**src/rtl/mem_dump_engine.sv**
```systemverilog
// mem_dump_engine: reads a run of consecutive words from a synchronous-read
// memory and streams them out over valid/ready, tagging the final word.
// A 2-entry output FIFO absorbs the one-cycle read latency so the stream can
// run at one word per clock while still honouring sink backpressure.
module mem_dump_engine #(
  parameter int DATA_W = 32,
  parameter int ADDR_W = 8
) (
  input  logic              clk,
  input  logic              rst,
  input  logic              start,
  input  logic [ADDR_W-1:0] base_addr,
  input  logic [ADDR_W:0]   num_words,
  output logic              busy,
  output logic              done,
  output logic              mem_ren,
  output logic [ADDR_W-1:0] mem_raddr,
  input  logic [DATA_W-1:0] mem_rdata,
  output logic              out_valid,
  input  logic              out_ready,
  output logic [DATA_W-1:0] out_data,
  output logic              out_last
);

  typedef enum logic [1:0] {
    IDLE,
    RUN,
    DRAIN,
    FIN
  } state_t;

  state_t state, state_next;

  // Words still to be requested from memory
  logic [ADDR_W:0] remaining;

  // A read was issued last cycle; its data is on mem_rdata this cycle
  logic inflight;
  logic inflight_last;

  // Output FIFO: two entries, each holding a word and its last tag
  logic [DATA_W-1:0] fifo_data [2];
  logic [1:0]        fifo_last;
  logic              rd_ptr;
  logic              wr_ptr;
  logic [1:0]        count;

  logic       push;
  logic       pop;
  logic       issue;
  logic       last_issue;
  logic [2:0] occupancy;

  assign push = inflight;
  assign pop  = out_valid && out_ready;

  // Entries that will be held after this cycle if no new read is issued;
  // a read is only issued when its word is guaranteed a free FIFO slot.
  assign occupancy  = 3'(count) + 3'(inflight) - 3'(pop);
  assign issue      = (state == RUN) && (occupancy < 3'd2);
  assign last_issue = issue && (remaining == (ADDR_W+1)'(1));

  assign out_valid = (count != 2'd0);
  assign out_data  = out_valid ? fifo_data[rd_ptr] : '0;
  assign out_last  = out_valid && fifo_last[rd_ptr];

  // State register
  always_ff @(posedge clk) begin
    if (rst) begin
      state <= IDLE;
    end else begin
      state <= state_next;
    end
  end

  // Next-state logic and status/read-enable outputs
  always_comb begin
    state_next = state;
    busy       = 1'b0;
    done       = 1'b0;
    mem_ren    = 1'b0;
    case (state)
      IDLE: begin
        if (start) begin
          state_next = (num_words == '0) ? FIN : RUN;
        end
      end
      RUN: begin
        busy    = 1'b1;
        mem_ren = issue;
        if (last_issue) begin
          state_next = DRAIN;
        end
      end
      DRAIN: begin
        busy = 1'b1;
        if (!inflight && ((count == 2'd0) || ((count == 2'd1) && pop))) begin
          state_next = FIN;
        end
      end
      FIN: begin
        done       = 1'b1;
        state_next = IDLE;
      end
      default: begin
        state_next = IDLE;
      end
    endcase
  end

  // Read address, remaining-word counter and in-flight tracking
  always_ff @(posedge clk) begin
    if (rst) begin
      mem_raddr     <= '0;
      remaining     <= '0;
      inflight      <= 1'b0;
      inflight_last <= 1'b0;
    end else begin
      inflight      <= issue;
      inflight_last <= last_issue;
      if ((state == IDLE) && start) begin
        mem_raddr <= base_addr;
        remaining <= num_words;
      end else if (issue) begin
        mem_raddr <= mem_raddr + ADDR_W'(1);
        remaining <= remaining - (ADDR_W+1)'(1);
      end
    end
  end

  // Output FIFO: capture returning read data, release on handshake
  always_ff @(posedge clk) begin
    if (rst) begin
      for (int i = 0; i < 2; i++) begin
        fifo_data[i] <= '0;
      end
      fifo_last <= '0;
      rd_ptr    <= 1'b0;
      wr_ptr    <= 1'b0;
      count     <= 2'd0;
    end else begin
      if (push) begin
        fifo_data[wr_ptr] <= mem_rdata;
        fifo_last[wr_ptr] <= inflight_last;
        wr_ptr            <= ~wr_ptr;
      end
      if (pop) begin
        rd_ptr <= ~rd_ptr;
      end
      case ({push, pop})
        2'b10:   count <= count + 2'd1;
        2'b01:   count <= count - 2'd1;
        default: count <= count;
      endcase
    end
  end

endmodule
```
**config.mk**
```make
export PLATFORM = ihp-sg13g2
export DESIGN_NAME = mem_dump_engine
export DESIGN_NICKNAME = d
export VERILOG_FILES = /design/src/rtl/mem_dump_engine.sv
export SDC_FILE = /design/constraint.sdc
export NUM_CORES = 1
export LEC_CHECK = 0
export BUFFER_PORTS_ARGS = -buffer_cell sg13g2_buf_2
export CAP_MARGIN = 20
export CORE_MARGIN = 24
export CORE_UTILIZATION = 60
export DETAILED_ROUTE_END_ITERATION = 8
export HOLD_SLACK_MARGIN = 0.06
export PLACE_DENSITY = 0.88
export SYNTH_ARGS = -nofsm -noshare
export SYNTH_HDL_FRONTEND = slang
export SYNTH_SLANG_ARGS = --single-unit
```
**constraint.sdc**
```tcl
create_clock -name clk -period 2 [get_ports clk]
set_input_delay 0.2 -clock clk [delete_from_list [all_inputs] [get_ports clk]]
set_output_delay 0.2 -clock clk [all_outputs]
set_load 0.02 [all_outputs]
```
== Yosys cells after proc, flatten, opt, wreduce, memory -nomap -nowiden ==
Memories as Yosys holds them, arrays and structs flattened. A register that Yosys moved wholly into a read port is not among the register bits.
Index checks and enable logic that the tools add are counted.

* Flip-flop bits (word level): 27
* Memory bits (writable): 64
* Input port bits: 53
* Output and inout port bits: 45
* Logic and storage cells: 80
* Memories: 1

{| class="wikitable"
|+ Memory list
! name !! depth !! bits a word !! rd ports !! clocked after Yosys merged registers in !! write ports !! RTL line !! RTL
|-
| fifo_data || 2 || 32 || 1 || 1 || 2 || 42 || <nowiki>logic [DATA_W-1:0] fifo_data [2];</nowiki>
|}

* Add/subtract/negate cells: 6
* Order comparisons: 4
* Equality and inequality tests: 10
* Muxes and demuxes: 29
* Bitwise gates (word level): 2
* Reduce and logical (&&, ||, !) cells: 19

{| class="wikitable"
|+ Operator list
! kind !! count
|-
| $mux W32 || 2
|-
| $reduce_or A32 Y1 || 1
|-
| $mux W9 || 2
|-
| $mux W8 || 2
|-
| $mux W1 || 15
|-
| $eq A9 B1 Y1 const B || 1
|-
| $logic_not A9 Y1 || 1
|-
| $sub A9 B1 Y9 const B || 1
|-
| $add A8 B1 Y8 const B || 1
|-
| $logic_and A1 B1 Y1 || 8
|-
| $mux W2 || 4
|-
| $pmux W2 S4 || 1
|-
| $eq A2 B1 Y1 const B || 3
|-
| $eq A2 B2 Y1 const B || 3
|-
| $ne A2 B2 Y1 const B || 3
|-
| $reduce_bool A2 Y1 || 3
|-
| $logic_not A2 Y1 || 2
|-
| $lt A1 B2 Y1 const B || 2
|-
| $pmux W2 S2 || 1
|-
| $add A2 B1 Y3 || 1
|-
| $lt A3 B2 Y1 const B || 1
|-
| $reduce_and A3 Y1 || 1
|-
| $sub A3 B1 Y3 || 1
|-
| $add A2 B1 Y2 const B || 1
|-
| 8 further kinds || 9
|}

== Longest topological paths before layout ==
Gate-level depths: netlist of the first run.

* Depth in word-level cells: 8
* Gate-level depth with buffers: 9
* Depth with buffers taken out: 6

== Worst setup path before layout of the first run ==
No wires, ideal clock.

* Path type: flip-flop to flip-flop
* Start: register state[1]
* End: register state[1]
* Library setup time: 0.123 ns
* Arrival: 0.946 ns
* Required time: 1.877 ns
* Path slack: 0.931 ns
* Stages on the path, launching flop included: 10
* Path buffers: 3
* Clock period less this slack: 1.069 ns
* Path through: dfrbpq_1 buf_16 nand2b_2 nor3_2 a21oi_2 buf_8 inv_16 buf_16 nand4_1 a21oi_1

* Word-level cells in the longest chain between the ends: 5
* Elaborated cells on any way between the ends: 11
* Those cells by class: 6 x eq/ne; 1 x mux; 4 x reduce/logical

{| class="wikitable"
|+ Ends and longest elaborated chain
! what !! RTL line !! RTL
|-
| from (decl) || 32 || <nowiki>state_t state, state_next;</nowiki>
|-
| from (signal assigned) || 72 || <nowiki>state <= state_next;</nowiki>
|-
| $eq A2 B1 Y1 || 60, 82 ||
|-
| $logic_and A1 B1 Y1 || 60 || <nowiki>assign issue = (state == RUN) && (occupancy < 3'd2);</nowiki>
|-
| $logic_and A1 B1 Y1 || 61 || <nowiki>assign last_issue = issue && (remaining == (ADDR_W+1)'(1));</nowiki>
|-
| $ne A2 B2 Y1 (no line) || -- ||
|-
| $reduce_and A3 Y1 (no line) || -- ||
|}

Several ways; a longest one is shown, not always the timed one.
A chain may end at the register's enable or synchronous reset.

== Final worst setup path of the first run ==
* Start: register count[1]
* End: output out_data[14]

* Word-level cells in the longest chain between the ends: 2

{| class="wikitable"
|+ Ends and longest elaborated chain
! what !! RTL line !! RTL
|-
| from (decl) || 46 || <nowiki>logic [1:0] count;</nowiki>
|-
| from (signal assigned) || 151 || <nowiki>2'b10: count <= count + 2'd1;</nowiki>
|-
| from (signal assigned) || 152 || <nowiki>2'b01: count <= count - 2'd1;</nowiki>
|-
| from (signal assigned) || 153 || <nowiki>default: count <= count;</nowiki>
|-
| $reduce_bool A2 Y1 || 63 || <nowiki>assign out_valid = (count != 2'd0);</nowiki>
|-
| $mux W32 || 64 || <nowiki>assign out_data = out_valid ? fifo_data[rd_ptr] : '0;</nowiki>
|-
| to (decl) || 21 || <nowiki>output logic [DATA_W-1:0] out_data,</nowiki>
|}

No other way between the ends.

==> impl_metrics.tcl, run 1 <==
set metrics [dict create \
    io_pins 98 \
    rows 30 \
    p_per_area_nw_per_um2 404 \
    synth_top_area_frac 0.537 \
    vias 4512 \
    vdd_drop_max_mv 5.84 \
    syn-cell-area_um2 8400 \
    rsz0062_at_grt "false" \
    crit_top_cell "buf_1" \
    setup_violations 0 \
    critical_path_required_ns 1.80 \
    outcome "complete, but fails checks" \
    relSlewSlack 0.860 \
    yosys.area.top_type "dfrbpq_1" \
    finalSetupTns_ns 0 \
    coreArea_um2 13400 \
    period_minus_slack_ns 1.63 \
    max_freq_mhz 612 \
    numCtsBuffers 17 \
    maxSlewViolCount 0 \
    crit_end "out_data[14]" \
    synth-seq-area-share 0.537 \
    place.gp.congestion 0.570 \
    rrSetupSlack_ns 0.57 \
    grt_pass1_wl_um 30200 \
    tap_cells 0 \
    cp_cell_sequence "nor2_1 -> buf_1 -> buf_1 -> a21oi_1 -> buf_2" \
    cts_resized 0 \
    tritoncts "done" \
    io_buffers 97 \
    root_buffer "buf_4" \
    drt_iter0_markers 320 \
    setup_ws_ns 0.365 \
    cts_sinks 92 \
    hpwl_um 13800 \
    stdcell_count 763 \
    cpPeakStageDelay_ns 0.24 \
    violations "fanout limit" \
    r2r_start "inflight$_SDFF_PP0_" \
    final_util 0.802 \
    viasPerCell 5.91 \
    synth_cell_type_count 34 \
    grt_pass1_vias 4429 \
    skew_ns 0.00380 \
    crit_path_start "count[1]$_SDFFE_PP0P_" \
    setup.worst_path.end_class "output port" \
    fin_area_um2 10700 \
    insertion_delay_ns 0.33 \
    pre_cts_slack_ns 0.656 \
    track_usage 0.0938 \
    start_kind "flip-flop" \
    htreeDepth 4 \
    drv_cap 0 \
    die_area_um2 27700 \
    p_leak_nw 242 \
    grt_antenna_before_repair 0 \
    crit_fanout 8 \
    drtPass1Iterations 4 \
    ff2ff_path_depth 6 \
    cpMaxStageDelayCell "dfrbpq_1" \
    drc 0 \
    layout_common_cells "buf_2, dfrbpq_1, tiehi" \
    path_clk_slew_ns 0.03 \
    drive_above_1_share 0.166 \
    die_w_um 166 \
    dp.cells 710 \
    placed_cell_area_um2 9810 \
    worstMarginPinSlew_ns 0.350 \
    hold_ws_ns 0.0899 \
    hold_violations 0 \
    hold_start "base_addr[5]" \
    drv_fanout 1 \
    avgSynthCellArea_um2 16.3 \
    antenna_left 0 \
    final_common_cell "buf_2" \
    r2r-end "fifo_data[0][15]$_SDFFCE_PN0P_" \
    wirelength_um 19400 \
    synth_area_leaders "dfrbpq_1, a22oi_1, inv_1" \
    finalCritPeriodShare 0.817 \
    grt_overflow 0 \
    wire_per_inst_um 25.4 \
    syn2layout_area_growth_pct 27.9 \
    p_total_mw 4.34 \
    die_h_um 166 \
    ys_ff_latch 92 \
    n_antenna_cell 0 \
    yosys_warnings 1 \
    synth_cells 516 \
    grt_max_degree 17 \
    start_util 0.627 \
    critPathArrivalTime_ns 1.43 \
    nets 814 \
    hp-class "in2reg" \
    critPathKind "reg2out" \
    cts_buffer_depth 2 \
]
## logic make-up (layout without fill, tap and decap cells)
logic type,count (synthesis),in the layout,share of synthesized area
AND/OR/NAND/NOR,139,139,0.148
flip-flops,92,92,0.537
XOR/XNOR,4,4,0.00691
AO/OA/AOI/OAI,157,157,0.195
buffers and inverters,123,279,0.112
other,1,92,0.000864
## state kept, by name, summed over array words and instances, names as in the netlist, named ones only
name / count
count: 2
fifo_data: 64
fifo_last: 2
inflight: 1
inflight_last: 1
mem_raddr: 8
rd_ptr: 1
remaining: 9
state: 2
wr_ptr: 1
## area by class of cell
class,count,area [µm²]
clock buffer,17,392
clock inverter,4,21.8
fill,505,2650
inverter,88,508
multi-input combinational,300,2940
sequential,92,4510
tie,92,668
timing repair buffer,170,1700
## worst min-delay path by stage
stage                                            to  slack (ns)  cells past startpoint
after floorplan           fifo_last[1]$_SDFFE_PP0P_        0.28                      2
after global placement    fifo_last[0]$_SDFFE_PP0P_        0.29                      2
after detailed placement  fifo_last[1]$_SDFFE_PP0P_        0.30                      2
after CTS                 mem_raddr[5]$_SDFFE_PP0P_        0.07                      3
after global routing      mem_raddr[0]$_SDFFE_PP0P_        0.08                      3
final                     mem_raddr[5]$_SDFFE_PP0P_        0.09                      3
## metal layers
layer	track usage	vias to the layer above	wire, µm
Metal1	-	2213	-
Metal2	0.253	2080	10400
Metal3	0.132	212	7750
Metal4	0.00463	7	1190
Metal5	0	-	56
## cells in the mapped netlist, drive strengths merged
| library cell | instances |
|---|---|
| and4 | 2 |
| dfrbpq | 92 |
| nand2b | 37 |
| buf | 35 |
| and2 | 4 |
| nand2 | 45 |
| xor2 | 1 |
| nor3 | 14 |
| a21o | 12 |
| nor2b | 3 |
| or4 | 2 |
| nor4 | 3 |
| nor2 | 17 |
| nand4 | 2 |
| xnor2 | 3 |
| nand3 | 6 |
| and3 | 2 |
| a221oi | 8 |
| tiehi | 1 |
| or2 | 2 |
| o21ai | 18 |
| a22oi | 68 |
| a21oi | 51 |
| inv | 88 |
## critical path: cells and delay by family, from the launching register on
kind	cells	cell delay (ns)
compound gates	1	0.08
buf+inv	3	0.57
flops	1	0.24
simple gates	1	0.21
## what timing repair did
action / CTS / global route
hold buffers: 32 / 0
endpoints found under the hold margin: 53 / 0
setup buffers: 0 / 0
## report_power, final
group,total (mW),internal [mW],switching [mW]
combinational,0.549,0.226,0.324
clock,1.06,0.609,0.454
sequential,2.73,2.66,0.0695
No activity file was read; power rests on OpenSTA's default activity.
==> run 2: changes to the inputs <==
CORE_UTILIZATION = 56   (was 60)
PLACE_DENSITY = 0.82   (was 0.88)
clock period = 1.7 ns   (was 2 ns; I/O delays follow)
==> impl_metrics.tcl, run 2 (synthesis gave the netlist of run 1 again) <==
set metrics [dict create \
    hpwl_um 13600 \
    setup.worst_path.end_class "output port" \
    hp-class "in2reg" \
    pre_cts_slack_ns 0.340 \
    nFillCells 615 \
    die_h_um 170 \
    root_buffer "buf_4" \
    cp_cell_sequence "nand2b_2 -> nor3_2 -> a21oi_2 -> buf_8 -> inv_16 -> buf_2 -> buf_1 -> buf_2" \
    metal4RoutedLength_um 843 \
    grt_pass1_vias 4473 \
    path_clk_slew_ns 0.04 \
    grt_overflow 0 \
    cpMaxStageDelayCell "dfrbpq_1" \
    cpPeakStageDelay_ns 0.24 \
    start_kind "flip-flop" \
    largest_reg_flops 64 \
    reg.largest.list "fifo_data (64), remaining (9), mem_raddr (8)" \
    skew_ns 0.00389 \
    track_usage 0.0866 \
    drt-metal2-wl_um 9790 \
    final_common_cell "buf_2" \
    syn2layout_area_growth_pct 30.4 \
    place.gp.congestion 0.560 \
    crit_top_cell "buf_2" \
    wire_per_inst_um 23.6 \
    cp_top_family "buffers and inverters" \
    vias 4429 \
    htreeDepth 4 \
    layout_common_cells "buf_2, dfrbpq_1, tiehi" \
    top_register "fifo_data" \
    hold_violations 0 \
    critPathBufInv 5 \
    die_area_um2 29100 \
    coreArea_um2 14300 \
    rows 31 \
    dp.cells 714 \
    n_antenna_cell 0 \
    hold_ws_ns 0.0689 \
    critPathKind "reg2out" \
    maxSlewViolCount 0 \
    grt_pass1_wl_um 29000 \
    antenna_left 0 \
    setup_ws_ns 0.118 \
    drv_fanout 1 \
    numCtsBuffers 17 \
    cts_resized 0 \
    period_minus_slack_ns 1.58 \
    vdd_drop_max_mv 8.22 \
    drtPass1Iterations 5 \
    finalSetupTns_ns 0 \
    violations "fanout limit" \
    max_freq_mhz 632 \
    wirelength_um 18400 \
    critPathArrivalTime_ns 1.41 \
    metal3_length_um 7710 \
    setup_violations 0 \
    io_buffers 97 \
    drive_above_1_share 0.166 \
    tap_cells 0 \
    cts_sinks 92 \
    nets 829 \
    io_pins 98 \
    drt_iter0_markers 271 \
    grt_antenna_before_repair 0 \
    relSlewSlack 0.857 \
    viasPerCell 5.69 \
    cts_buffer_depth 2 \
    start_util 0.586 \
    p_leak_nw 284 \
    crit_fanout 7 \
    p_per_area_nw_per_um2 468 \
    die_w_um 170 \
    drc 0 \
    drv_cap 0 \
    finalCritPeriodShare 0.930 \
    grt_max_degree 17 \
    rrSetupSlack_ns 0.33 \
    worstMarginPinSlew_ns 0.359 \
    stdcell_count 778 \
    tritoncts "done" \
    critical_path_required_ns 1.53 \
    insertion_delay_ns 0.33 \
    outcome "complete, but fails checks" \
]
[run 2: final timing paths]
| kind | startpoint | to | cells after the start |
|---|---|---|---|
| worst max-delay path | state[1]$_SDFFE_PP0P_ | mem_ren | 8 |
| worst min-delay path | num_words[2] | remaining[2]$_SDFFE_PP0P_ | 3 |
| worst max register to register | state[1]$_SDFFE_PP0P_ | mem_raddr[5]$_SDFFE_PP0P_ | 6 |
| worst min register to register | mem_raddr[2]$_SDFFE_PP0P_ | mem_raddr[2]$_SDFFE_PP0P_ | 2 |
[run 2: routing by layer]
layer,global-route usage,up-vias,part of all wire
Metal5,0,-,0.0016
Metal1,-,2243,-
Metal4,0.00140,4,0.046
Metal2,0.228,2020,0.53
Metal3,0.128,162,0.42
[run 2: worst min-delay path: stages]
cell and delay [ns]:
buf_2 0.06, o21ai_1 0.10, a221oi_1 0.04
[run 2: through the flow]
stage | area (µm²) | total power, mW | utilization
after floorplan | 9060 | 3.65 | -
after global placement | 9850 | 3.80 | 0.687
after detailed placement | 9850 | 3.82 | 0.687
after CTS | 10900 | 5.12 | 0.760
after global routing | 11000 | 5.30 | 0.764
final | 11000 | 5.12 | 0.764
[run 2: final cells by class]
class	count	area [µm²]	share of cell area
Clock buffer	17	392	0.0358
Clock inverter	4	21.8	0.00199
Inverter	88	508	0.0464
Multi-Input combinational cell	300	2940	0.269
Sequential cell	92	4510	0.411
Tie cell	92	668	0.0609
Timing Repair Buffer	185	1910	0.175
[run 2: power breakdown]
part           switching (mW)  internal [mW]
Clock                   0.530          0.716
Sequential             0.0752           3.13
Combinational           0.380          0.290
[run 2: what timing repair did]
| item | 4_1_cts | 5_1_grt |
|---|---|---|
| endpoints found under the setup margin | 0 | 1 |
| setup buffers | 0 | 3 |
| hold buffers | 39 | 1 |
| hold endpoints to repair | 72 | 1 |
==> run 3: changes to the inputs <==
CELL_PAD_IN_SITES_DETAIL_PLACEMENT = 0   (was unset)
CELL_PAD_IN_SITES_GLOBAL_PLACEMENT = 1   (was unset)
CORE_UTILIZATION = 44   (was 56)
==> impl_metrics.tcl, run 3 (synthesis gave the netlist of run 1 again) <==
set metrics [dict create \
    start_kind "flip-flop" \
    cp_cell_sequence "nand2b_2 -> nor3_2 -> a21oi_2 -> buf_8 -> inv_16 -> buf_2 -> buf_1 -> buf_2" \
    wirelength_um 18100 \
    drv_fanout 1 \
    p_per_area_nw_per_um2 466 \
    layout_common_cells "buf_2, tiehi, inv_1, dfrbpq_1, a22oi_1" \
    die_w_um 186 \
    hp-class "in2reg" \
    drive_above_1_share 0.173 \
    tritoncts "done" \
    crit_path_start "state[1]$_SDFFE_PP0P_" \
    viasPerCell 5.43 \
    root_buffer "buf_4" \
    grt_pass1_vias 4473 \
    hold_start "num_words[5]" \
    largest_reg_flops 64 \
    setup_violations 0 \
    clkPwrFrac 0.245 \
    n_antenna_cell 0 \
    grt_antenna_before_repair 0 \
    rrSetupSlack_ns 0.32 \
    r2r_start "state[1]$_SDFFE_PP0P_" \
    path_clk_slew_ns 0.04 \
    place.gp.congestion 0.530 \
    drt_iter0_markers 207 \
    drv_cap 0 \
    pwr-share-seq 0.624 \
    p_leak_nw 508 \
    crit_end "mem_ren" \
    final_common_cell "buf_2" \
    crit_fanout 7 \
    crit_cells 8 \
    critPathBufInv 5 \
    tap_cells 0 \
    p_int_mw 4.14 \
    cpMaxStageDelayCell "dfrbpq_1" \
    die_area_um2 34700 \
    insertion_delay_ns 0.34 \
    ff2ff_path_depth 6 \
    rsz0062_at_grt "false" \
    grt_pass1_wl_um 28500 \
    drc 0 \
    max_freq_mhz 638 \
    r2r-end "mem_raddr[5]$_SDFFE_PP0P_" \
    cp_top_family "buffers and inverters" \
    finalCritPeriodShare 0.923 \
    hpwl_um 13800 \
    antenna_left 0 \
    netSwitchingPower_mw 0.995 \
    skew_ns 0.00586 \
    relSlewSlack 0.800 \
    hold_ws_ns 0.0820 \
    sw_frac_of_total 0.194 \
    critical_path_required_ns 1.53 \
    rows 35 \
    maxSlewViolCount 0 \
    vias 4258 \
    grt_max_degree 17 \
    hold_violations 0 \
    worstMarginPinSlew_ns 0.502 \
    power_frac_comb 0.130 \
    cts_buffer_depth 2 \
    critPathArrivalTime_ns 1.40 \
    reg.largest.list "fifo_data (64), remaining (9), mem_raddr (8)" \
    grt_overflow 0 \
    top_register "fifo_data" \
    violations "fanout limit" \
    cts_sinks 92 \
    syn2layout_area_growth_pct 31.2 \
    track_usage 0.0719 \
    drtPass1Iterations 4 \
    vdd_drop_max_mv 12.5 \
    start_util 0.461 \
    outcome "complete, but fails checks" \
    setup.worst_path.end_class "output port" \
    io_pins 98 \
    numCtsBuffers 17 \
    nFillCells 987 \
    die_h_um 186 \
    period_minus_slack_ns 1.57 \
    htreeDepth 4 \
    cpPeakStageDelay_ns 0.23 \
    crit_top_cell "buf_2" \
    io_buffers 97 \
    whs_path_depth 3 \
    coreArea_um2 18200 \
    finalSetupTns_ns 0 \
    critPathKind "reg2out" \
    wire_per_inst_um 23.1 \
    nets 835 \
]
-- run 3: cell types whose count changed in the layout (fill, tap and decap cells not counted) --
cell           change
buf_2              +7
buf_4              -2
dlygate4sd3_1      +2
buf_1              -1
dfrbpq_1           -1
dfrbpq_2           +1
nor2_1             -1
nor2_2             +1
-- run 3: final cells by class --
type	instances	area, µm²	share of cell area
clock buffer	17	392	0.0356
clock inverter	4	21.8	0.00198
inverter	88	508	0.0461
multi-input combinational	300	2950	0.268
sequential	92	4510	0.409
tie	92	668	0.0606
timing repair buffer	191	1970	0.179
-- run 3: worst min-delay path by stage --
stage / slack, ns / endpoint
3_3_place_gp: 0.30 / mem_raddr[2]$_SDFFE_PP0P_
5_1_grt: 0.07 / mem_raddr[2]$_SDFFE_PP0P_
3_5_place_dp: 0.31 / fifo_data[0][15]$_SDFFCE_PN0P_
2_1_floorplan: 0.28 / fifo_last[1]$_SDFFE_PP0P_
6_report: 0.08 / remaining[5]$_SDFFE_PP0P_
4_1_cts: 0.07 / mem_raddr[6]$_SDFFE_PP0P_
-- run 3: repair_timing --
item                                    4_1_cts  5_1_grt
endpoints found under the hold margin        75        0
endpoints found under the setup margin        0       15
gates resized for setup                       0        3
hold buffers                                 42        0
setup buffers                                 0        2
-- run 3: power groups by stage --
stage                     clock network, mW  registers (mW)  logic (mW)
final                                  1.26            3.21       0.669
after global routing                   1.37            3.22       0.742
after CTS                              1.30            3.20       0.656
after detailed placement                  0            3.24       0.594
after global placement                    0            3.23       0.588
after floorplan                           0            3.22       0.423
-- run 3: routing by layer --
metal / vias to the layer above / wire [µm] / GRT usage
Metal1: 2252 / - / -
Metal5: - / 0 / 0
Metal4: 0 / 363 / 0.000131
Metal3: 96 / 8180 / 0.117
Metal2: 1910 / 9530 / 0.178
-- run 3: worst register-to-register path: stages, from the launching register on --
cell and delay, ns:
dfrbpq_1 0.25, nand2b_2 0.15, nor2_2 0.05, a221oi_1 0.45, buf_2 0.21, a21o_1 0.08, a221oi_1 0.06
-- run 3: metrics by stage --
| step | utilization | area, µm² | worst slack [ns] | instances | total power [mW] |
|---|---|---|---|---|---|
| floorplan | - | 9060 | 0.631 | 607 | 3.65 |
| global placement | 0.542 | 9880 | 0.349 | 719 | 3.82 |
| detailed placement | 0.542 | 9880 | 0.325 | 719 | 3.83 |
| CTS | 0.603 | 11000 | 0.0351 | 782 | 5.16 |
| global route | 0.605 | 11000 | 0.0136 | 784 | 5.33 |
| finish | 0.605 | 11000 | 0.132 | 784 | 5.14 |
